### src/rtl/despachante_chamadas.sv
// rtl/despachante_chamadas.sv - hall-call dispatcher for the four-floor elevator
// Latches call buttons, picks the next floor same-direction-first and times the door.
module despachante_chamadas #(
  parameter int unsigned TEMPO_PORTA = 25_000_000
) (
  input  logic       clock_in,
  input  logic       reset_n,
  input  logic [3:0] botoes_chamada,
  input  logic [1:0] andar_atual,
  output logic [1:0] alvo,
  output logic       alvo_valido,
  output logic [3:0] pendentes,
  output logic       porta_aberta,
  output logic       direcao
);

  localparam logic [24:0] RECARGA = 25'(TEMPO_PORTA - 1);

  typedef enum logic [1:0] {OCIOSO, MOVENDO, PORTA} estado_t;

  estado_t     estado_q, estado_d;
  logic [3:0]  pendentes_q, pendentes_d;
  logic [1:0]  alvo_q, alvo_d;
  logic        valido_q, valido_d;
  logic        direcao_q, direcao_d;
  logic [24:0] cont_q, cont_d;

  logic [3:0]  limpa;
  logic [3:0]  um_hot_atual;
  logic [3:0]  mascara;
  logic        aqui;
  logic        tem_acima, tem_abaixo;
  logic [1:0]  acima, abaixo;

  assign um_hot_atual = 4'b0001 << andar_atual;
  assign aqui         = pendentes_q[andar_atual];

  // Scan direction makes the last hit the nearest pending floor on each side.
  always_comb begin
    tem_acima  = 1'b0;
    acima      = 2'd0;
    tem_abaixo = 1'b0;
    abaixo     = 2'd0;
    for (int i = 3; i >= 0; i--) begin
      if (pendentes_q[i] && (2'(i) > andar_atual)) begin
        tem_acima = 1'b1;
        acima     = 2'(i);
      end
    end
    for (int i = 0; i < 4; i++) begin
      if (pendentes_q[i] && (2'(i) < andar_atual)) begin
        tem_abaixo = 1'b1;
        abaixo     = 2'(i);
      end
    end
  end

  always_ff @(posedge clock_in or negedge reset_n) begin
    if (!reset_n) begin
      estado_q    <= OCIOSO;
      pendentes_q <= 4'b0000;
      alvo_q      <= 2'd0;
      valido_q    <= 1'b0;
      direcao_q   <= 1'b1;
      cont_q      <= 25'd0;
    end else begin
      estado_q    <= estado_d;
      pendentes_q <= pendentes_d;
      alvo_q      <= alvo_d;
      valido_q    <= valido_d;
      direcao_q   <= direcao_d;
      cont_q      <= cont_d;
    end
  end

  always_comb begin
    estado_d  = estado_q;
    limpa     = 4'b0000;
    alvo_d    = alvo_q;
    valido_d  = valido_q;
    direcao_d = direcao_q;
    cont_d    = cont_q;
    case (estado_q)
      OCIOSO: begin
        if (pendentes_q != 4'b0000) begin
          if (aqui) begin
            limpa    = um_hot_atual;
            cont_d   = RECARGA;
            estado_d = PORTA;
          end else begin
            valido_d = 1'b1;
            estado_d = MOVENDO;
            if (direcao_q && tem_acima) begin
              alvo_d = acima;
            end else if (tem_abaixo) begin
              alvo_d    = abaixo;
              direcao_d = 1'b0;
            end else begin
              alvo_d    = acima;
              direcao_d = 1'b1;
            end
          end
        end
      end
      MOVENDO: begin
        // Any pending floor reached en route is served, not only the target.
        if (aqui) begin
          limpa    = um_hot_atual;
          valido_d = 1'b0;
          cont_d   = RECARGA;
          estado_d = PORTA;
        end
      end
      PORTA: begin
        if (botoes_chamada[andar_atual]) begin
          cont_d = RECARGA;
        end else if (cont_q == 25'd0) begin
          estado_d = OCIOSO;
        end else begin
          cont_d = cont_q - 25'd1;
        end
      end
      default: estado_d = OCIOSO;
    endcase
  end

  // A press at the open door only extends the door; it never becomes a call.
  assign mascara     = (estado_q == PORTA) ? ~um_hot_atual : 4'b1111;
  assign pendentes_d = (pendentes_q | (botoes_chamada & mascara)) & ~limpa;

  always_comb begin
    alvo         = alvo_q;
    alvo_valido  = valido_q;
    pendentes    = pendentes_q;
    direcao      = direcao_q;
    porta_aberta = (estado_q == PORTA);
  end

endmodule

### config.mk
export PLATFORM = asap7
export DESIGN_NAME = despachante_chamadas
export DESIGN_NICKNAME = d
export VERILOG_FILES = /design/src/rtl/despachante_chamadas.sv
export SDC_FILE = /design/constraint.sdc
export NUM_CORES = 1
export LEC_CHECK = 0
export ABC_AREA = 1
export BUFFER_PORTS_ARGS = -buffer_cell BUFx2_ASAP7_75t_R
export CELL_PAD_IN_SITES_DETAIL_PLACEMENT = 1
export CELL_PAD_IN_SITES_GLOBAL_PLACEMENT = 1
export CORE_MARGIN = 1.2
export CORE_UTILIZATION = 35
export CORNER = WC
export DETAILED_ROUTE_END_ITERATION = 6
export PLACE_DENSITY = 0.72
export REMOVE_ABC_BUFFERS = 1
export SETUP_SLACK_MARGIN = 5.0
export SYNTH_ARGS = -nofsm -noshare
export SYNTH_HDL_FRONTEND = slang
export SYNTH_SLANG_ARGS = --single-unit
### constraint.sdc
# times in ps, capacitances in fF
create_clock -name clock_in -period 570 [get_ports clock_in]
set_input_delay 28.5 -clock clock_in [delete_from_list [all_inputs] [get_ports clock_in]]
set_output_delay 28.5 -clock clock_in [all_outputs]
set_load 1 [all_outputs]
======== Yosys cells after proc, flatten, opt, wreduce, memory -nomap -nowiden ========
Cells that the tools add are included.
word-level totals
  register bits ........................... 35
  input bits .............................. 8
  output and inout bits ................... 9
  logic and storage cells ................. 84
operators by class
  add/subtract/negate cells ............... 1
  magnitude comparators ................... 7
  eq/ne operators ......................... 8
  shift-type cells ........................ 1
  mux-type cells .......................... 37
  bitwise operators ....................... 7
  reductions and logical operators ........ 17
operators with widths
  kind                                                                  number
  25-bit two-way mux                                                    4
  25-bit one-hot mux with 3 select lines                                1
  25-bit zero test                                                      1
  25-bit by 1-bit subtractor with 25-bit output, second input constant  1
  2-bit two-way mux                                                     11
  1-bit two-way mux                                                     13
  4-bit two-way mux                                                     3
  4-bit AND reduction                                                   3
  4-bit bitwise AND                                                     2
  2-bit inequality test, second input constant                          4
  4-bit NOT                                                             2
  4-bit one-hot mux with 2 select lines                                 1
  1-bit logical AND                                                     7
  2-bit one-hot mux with 3 select lines                                 1
  3-bit AND reduction                                                   2
  1-bit binary-select mux with 2-bit select                             2
  2-bit > comparator, first input constant                              2
  1-bit by 2-bit < comparator with 1-bit output, first input constant   2
  4-bit OR                                                              1
  4-bit nonzero test                                                    1
  1-bit by 2-bit left shift with 4-bit output, first input constant     1
  2-bit by 3-bit < comparator with 1-bit output, second input constant  1
  3-bit inequality test, second input constant                          1
  3-bit nonzero test                                                    1
  other kinds (9)                                                       10

======== Depth between registers and ports, before layout ========
Gate-level depths: netlist of the first run.
  depth after elaboration ................. 8
  depth in mapped cells ................... 12
  gate-level depth less buffers ........... 9

======== Worst setup path before layout of the first run ========
OpenSTA, ideal clock, no wires.
  path kind ............................... reg-to-reg
  from .................................... reg cont_q[4]
  to ...................................... reg cont_q[20]
  setup time .............................. 38.6 ps
  arrival time ............................ 459.3 ps
  required time ........................... 531.4 ps
  setup slack ............................. 72.1 ps
  cell stages (with the launch flop) ...... 12
  buffers on the path ..................... 2
  clock period less this slack ............ 497.9 ps
  path through ............................ DFFASRHQNx1 > NAND2x1 > NOR2x1 > NAND2x2 > NOR2x2 > NAND2x2 > OAI21x1 > BUFx12f > NAND2x2 > INVx5 > BUFx12f > AOI21x1
between the ends
  longest elaborated chain between the ends .. 4
  elaborated cells between the ends (all ways) .. 7
  those cells by class .................... 1 x add/sub; 1 x eq/ne; 3 x mux; 2 x reduce/logical
ends and longest elaborated chain
  item                                           line  source
  start, declared                                26    logic [24:0] cont_q, cont_d;
  start signal, assigned                         72    cont_q <= cont_d;
  25-bit by 1-bit subtractor with 25-bit output  120   cont_d = cont_q - 25'd1;
  25-bit two-way mux                             117   end else if (cont_q == 25'd0) begin
  25-bit two-way mux                             115   if (botoes_chamada[andar_atual]) begin
  25-bit one-hot mux with 3 select lines         83    case (estado_q)
Parallel ways exist; a longest one is shown, timed or not. The select of a mux whose other input is x is not followed.
A chain may end at the register's enable or synchronous reset.

======== Final worst setup path of the first run ========
  from .................................... reg cont_q[1]
  to ...................................... reg cont_q[0]
between the ends
  longest elaborated chain between the ends .. 3
ends and longest elaborated chain
  item                             line
  25-bit zero test                 117
  3-bit inequality test (no line)  n/a
  3-bit AND reduction (no line)    n/a
Every way passes these cells.

==> metrics.md, run 1 <==
| Metric | Value |
|---|---|
| Status | `finished, final reports clean` |
| Cell Pwr Density | `4650 mW/mm²` |
| DR iter-0 viols | `32` |
| Via-to-Cell Ratio | `5.81` |
| Site Rows | `39` |
| Commonest non-fill, non-tap cell in the layout | `INVx1` |
| Sequential cell area fraction in the yosys report | `32.8%` |
| R2R Setup Slk | `56 ps` |
| H-Tree Depth | `2` |
| Clock transition at path regs | `35 ps` |
| Synth warn | `1` |
| Setup TNS | `0 ps` |
| Ant. Diodes | `0` |
| Total die area | `173 µm²` |
| Clock Latency Late Sink | `80 ps` |
| CORE AREA | `113 µm²` |
| Top cell type's share of synthesized area | `32.8%` |
| Chip Height | `13.2 µm` |
| GRT overflow | `0` |
| Worst vdd ir | `0.00206 V` |
| IO buf count | `16` |
| RSZ-0062 raised after global routing | `false` |
| TritonRoute pass-1 iters | `2` |
| CP startpoint kind | `flip-flop` |
| Die Width | `13.2 µm` |
| Total CTS buffers | `5` |
| Largest net degree at the start of global routing | `36` |
| Syn_area_per_cell | `0.130 µm²` |
| Layout cell share with drive strength beyond 1 | `23.3%` |
| Routed WL per cell | `1.58 µm` |
| Worst r2r path cells | `10` |
| Unique masters post-synth | `27` |
| Starting Density | `35.9%` |
| Tmin final | `514 ps` |
| Hold_sp | `botoes_chamada[0]` |
| Vias in the first global route | `2,616` |
| Setup CP Type | `reg -> reg` |
| Hold Crit Class | `in -> reg` |
| Bufs on Longest Clock Path | `2` |
| Setup violators final | `0` |
| Endpoints failing hold | `0` |
| Clock skew | `4.74 ps` |
| Sink Count | `35` |
| Top-Level Pins | `17` |
| Leak | `0.448 µW` |
| Netlist Area Pre-Place | `40.5 µm²` |
| Max Clk Rate | `1950 MHz` |
| Worst-Margin Slew | `249 ps` |
| Routability cong. | `0.563` |
| Top post-synthesis cells by area | `DFFASRHQNx1, NAND2x1, AOI21x1` |
| Layout area overhead | `14.1%` |
| HPWL Detailed | `553 µm` |
| Nets | `381` |
| Final Max Tran Viols | `0` |
| Final WS setup | `55.9 ps` |
| Required time of the critical path | `621 ps` |
| Gate Count Post-Synth | `311` |
| Critical path arrival | `565 ps` |
| Global-route wire length before repair | `1.22 mm` |
| RR Endpoint | `cont_q[0]` |
| Root buf cell | `BUFx4` |
| Largest area contributor in the synthesized netlist | `DFFASRHQNx1` |
| Seq cells post-synth | `35` |
| Critical Path Sink Type | `flip-flop` |
| Hold EP | `pendentes[0]` |
| Max Cap Viol | `0` |
| CTS tree | `done` |
| Global-route usage over all layers | `5.18%` |
| FILL cells | `731` |
| Pre-CTS setup slack | `57.7 ps` |
| Hold Path Depth | `4` |
| Slew margin rel. | `22.3%` |
| Register area | `13.3 µm²` |
| Multi-input logic area | `23.6 µm²` |
| Antenna Nets Post-Route | `0` |
| Most frequent cells in the layout | `INVx1, NAND2x1, NOR2x1, DFFASRHQNx1, TIEHIx1` |
| Final period util | `90.2%` |
| Residual DRC | `0` |
| Maximum net fanout on the critical path | `7` |
| Total routed wirelength | `716 µm` |
| Routed via count | `2,628` |
| Reg2reg start | `cont_q[1]` |
stage by stage:
step           instances  util (%)  hold WS, ps  power, µW  area [µm²]
3_3_place_gp         441      40.0         86.3        173        45.0
6_report             452      41.0        0.670        215        46.2
4_1_cts              452      41.0         1.07        217        46.2
3_5_place_dp         441      40.0         87.7        175        45.0
2_1_floorplan        336         -        -14.3        149        40.7
5_1_grt              452      41.0         1.42        224        46.2
how the worst max path moves through the flow:
stage / startpoint / to / slack (ps) / cells past startpoint
after floorplan: cont_q[4] / cont_q[11] / -34 / 9
after global placement: cont_q[3] / cont_q[0] / 62 / 10
after detailed placement: cont_q[3] / cont_q[0] / 58 / 10
after CTS: cont_q[3] / cont_q[0] / 54 / 10
after global routing: cont_q[3] / cont_q[8] / 36 / 10
final: cont_q[1] / cont_q[0] / 56 / 10
area by class of cell:
cell class              instances  area share (%)
multi-input cells             215            51.1
flip-flops and latches         35            28.7
inverters                      51            4.96
well taps                      78            4.93
repair buffers                 30            4.90
tie cells                      35            3.32
clock buffers                   8            2.02
worst max-delay path: stages, from the launching register on:
cell and delay (ps):
DFFASRHQNx1 120, NAND2x2 46, NOR2x2 39, NAND2x2 42, NOR2x2 30, NAND2x2 22, OAI21x1 26, NAND2x2 70
BUFx6f 55, NAND2x2 18, NAND2x2 15
sequential cells by signal (all words and copies together) (netlist names):
signal / count
alvo: 2
alvo_valido: 1
cont_q: 25
direcao: 1
estado_q: 2
pendentes: 4
synthesized netlist by cell type, drive strengths merged:
cell and n:
AND2 12, AND3 8, AND4 1, AO21 6
AOI21 29, AOI22 6, BUF 9, DFFASRHQN 35
INV 51, NAND2 66, NAND3 12, NOR2 37
NOR3 3, OA21 2, OA22 1, OAI21 18
OAI22 1, OR2 3, OR3 5, TIEHI 1
XNOR2 1, XOR2 4
layer usage:
metal	routed length [µm]	GRT usage, %	vias up	share of wire [%]
M4	22	0.968	19	3.1
M6	0	0	0	0
M7	0	0	-	0
M1	-	-	1061	-
M3	371	10.8	47	52
M5	18	1.30	0	2.5
M2	304	11.9	1501	42
power breakdown:
group | internal [µW] | switching [µW]
clock network | 22.9 | 19.7
registers | 59.1 | 7.53
logic | 32.7 | 72.3
total | 115 | 99.6
cell families (layout without fill, tap and decap cells):
| group | count (synthesis) | after routing | share of synthesized area [%] |
|---|---|---|---|
| compound gates | 63 | 63 | 18.2 |
| xor+xnor | 5 | 5 | 1.98 |
| buf+inv | 60 | 89 | 8.76 |
| flops | 35 | 35 | 32.8 |
| other cells | 1 | 35 | 0.108 |
| simple gates | 147 | 147 | 38.1 |
repair_timing:
item                                    4_1_cts  5_1_grt
hold buffers                                  3        0
endpoints found under the setup margin        0        0
gates resized for setup                       0        0
setup buffers                                 0        0
endpoints found under the hold margin         5        0
Power figures use the tool's default switching activity.
==> run 2, diff against run 1 <==
ABC_AREA = default   (was 1)
==> metrics.md, run 2 <==
| Metric | Value |
|---|---|
| Status | `finished, final reports clean` |
| Final period util | `86.1%` |
| Chip Height | `12.3 µm` |
| Layout cell share with drive strength beyond 1 | `24.3%` |
| GRT overflow | `0` |
| Maximum net fanout on the critical path | `14` |
| Syn_area_per_cell | `0.139 µm²` |
| H-Tree Depth | `2` |
| Final WS setup | `79.1 ps` |
| Worst vdd ir | `0.00143 V` |
| Netlist Area Pre-Place | `34.2 µm²` |
| Max Cap Viol | `0` |
| Tmin final | `491 ps` |
| Ant. Diodes | `0` |
| Starting Density | `35.9%` |
| Max FFs per register | `25` |
| Clock Latency Late Sink | `77 ps` |
| Largest area contributor in the synthesized netlist | `DFFASRHQNx1` |
| Global-route usage over all layers | `6.09%` |
| Required time of the critical path | `620 ps` |
| Top-Level Pins | `17` |
| Total routed wirelength | `731 µm` |
| Setup violators final | `0` |
| Site Rows | `36` |
| Sink Count | `35` |
| Via-to-Cell Ratio | `6.90` |
| Worst-Margin Slew | `247 ps` |
| HPWL Detailed | `522 µm` |
| Max Clk Rate | `2040 MHz` |
| Unique masters post-synth | `34` |
| Routed WL per cell | `1.97 µm` |
| Critical path arrival | `541 ps` |
| Post-synth ARST share | `100%` |
| Sequential cell area fraction in the yosys report | `38.7%` |
| Residual DRC | `0` |
| Cell Pwr Density | `4190 mW/mm²` |
| Reg2reg start | `cont_q[6]` |
| Seq cells post-synth | `35` |
| Commonest non-fill, non-tap cell in the layout | `BUFx2` |
| R2R Setup Slk | `79 ps` |
| Hold Crit Class | `in -> reg` |
| Commonest cells post-synth | `DFFASRHQNx1, INVx1, AND4x1` |
| Antenna Nets Post-Route | `0` |
| Leak | `0.368 µW` |
| Global-route wire length before repair | `1.20 mm` |
| Most frequent cells in the layout | `BUFx2, DFFASRHQNx1, TIEHIx1` |
| Routed via count | `2,566` |
| Hold EP | `pendentes[1]` |
| Top cell type's share of synthesized area | `38.7%` |
| Bufs on Longest Clock Path | `2` |
| RR Endpoint | `cont_q[23]` |
| Root buf cell | `BUFx2` |
| Critical Path Sink Type | `flip-flop` |
| Clock skew | `7.17 ps` |
| Largest net degree at the start of global routing | `36` |
| Die Width | `12.3 µm` |
| Post_cts resized | `0` |
| Total die area | `151 µm²` |
| Final Max Tran Viols | `0` |
| Layout area overhead | `13.3%` |
| Routability cong. | `0.563` |
| Setup TNS | `0 ps` |
| CORE AREA | `95.5 µm²` |
| Slew margin rel. | `22.9%` |
| Synth warn | `1` |
| CTS tree | `done` |
| RSZ-0062 raised after global routing | `false` |
| Top post-synthesis cells by area | `DFFASRHQNx1, AND4x1, AOI21x1` |
| Nets | `309` |
| Worst r2r path cells | `6` |
| TritonRoute pass-1 iters | `2` |
| Gate Count Post-Synth | `246` |
| Hold_sp | `botoes_chamada[1]` |
| Post-CTS Repair Setup Buffers | `0` |
| Vias in the first global route | `2,408` |
| Total CTS buffers | `5` |
| CP startpoint kind | `flip-flop` |
| Most frequent cell after synthesis | `DFFASRHQNx1` |
| Hold Path Depth | `4` |
| Pre-CTS setup slack | `87.6 ps` |
| Setup CP Type | `reg -> reg` |
| DR iter-0 viols | `98` |
| Biggest register | `cont_q` |
| IO buf count | `16` |
| Clock transition at path regs | `47 ps` |
| Ys flop type | `DFFASRHQNx1` |
| Endpoints failing hold | `0` |
[run 2: changes by cell type after synthesis, sizes merged, moves of 8 or more]
cell,before,now
NAND2,66,9
NOR2,37,7
AND3,8,16
BUF,9,17
INV,51,30
NAND3,12,1
AO21,6,17
OA211,0,9
AOI21,29,14
OAI21,18,10
AND4,1,20
OA21,2,11
[run 2: cell families after synthesis]
logic type	share of synthesized area [%]
simple gates	22.1
compound gates	29.4
xor+xnor	0.468
flops	38.7
buf+inv	9.11
other cells	0.128
[run 2: routing by layer]
metal,global-route usage (%),wire (µm),vias up
M1,-,-,970
M2,14.3,288,1475
M3,12.7,386,98
M4,1.14,40,23
M5,1.23,16,0
M6,0,0,0
M7,0,0,-
[run 2: where the power goes]
| group | leakage [µW] | internal, µW | switching [µW] | total, µW |
|---|---|---|---|---|
| logic | 0.270 | 25.4 | 46.2 | 71.9 |
| clock network | 0.00566 | 8.38 | 17.8 | 26.2 |
| registers | 0.0925 | 57.9 | 6.63 | 64.6 |
| total | 0.368 | 91.7 | 70.6 | 163 |
[run 2: how the worst max path moves through the flow]
stage | startpoint | end | slack [ps]
floorplan | cont_q[0] | cont_q[7] | 26
global placement | cont_q[2] | cont_q[23] | 96
detailed placement | cont_q[6] | cont_q[23] | 88
CTS | cont_q[6] | cont_q[23] | 82
global route | cont_q[6] | cont_q[23] | 62
finish | cont_q[6] | cont_q[23] | 79
[run 2: through the flow]
stage / instance area [µm²] / instances / total power, µW / utilization, % / hold slack, ps
6_report: 38.8 / 372 / 163 / 40.6 / 1.98
4_1_cts: 38.7 / 371 / 163 / 40.5 / 0.574
3_3_place_gp: 38.0 / 361 / 137 / 39.8 / 66.3
5_1_grt: 38.8 / 372 / 170 / 40.6 / 0.0668
2_1_floorplan: 34.0 / 263 / 117 / - / -14.3
3_5_place_dp: 38.0 / 361 / 138 / 39.8 / 67.0
[run 2: what timing repair did]
action / CTS / global route
hold buffers: 4 / 1
hold endpoints to repair: 26 / 1
endpoints found under the setup margin: 0 / 0
[run 2: cell type report]
class / count / area, µm²
clock buffers: 6 / 0.437
fillers: 618 / 56.7
inverters: 30 / 1.39
multi-input cells: 163 / 17.8
flip-flops and latches: 35 / 13.3
well taps: 72 / 2.10
tie cells: 35 / 1.53
repair buffers: 31 / 2.26
[run 2: worst max-delay path, stage by stage, from the launching register on]
cell,delay (ps)
DFFASRHQNx1,128
AND4x1,56
AND3x1,38
OA211x2,63
OA21x2,80
INVx4,44
AO211x2,52
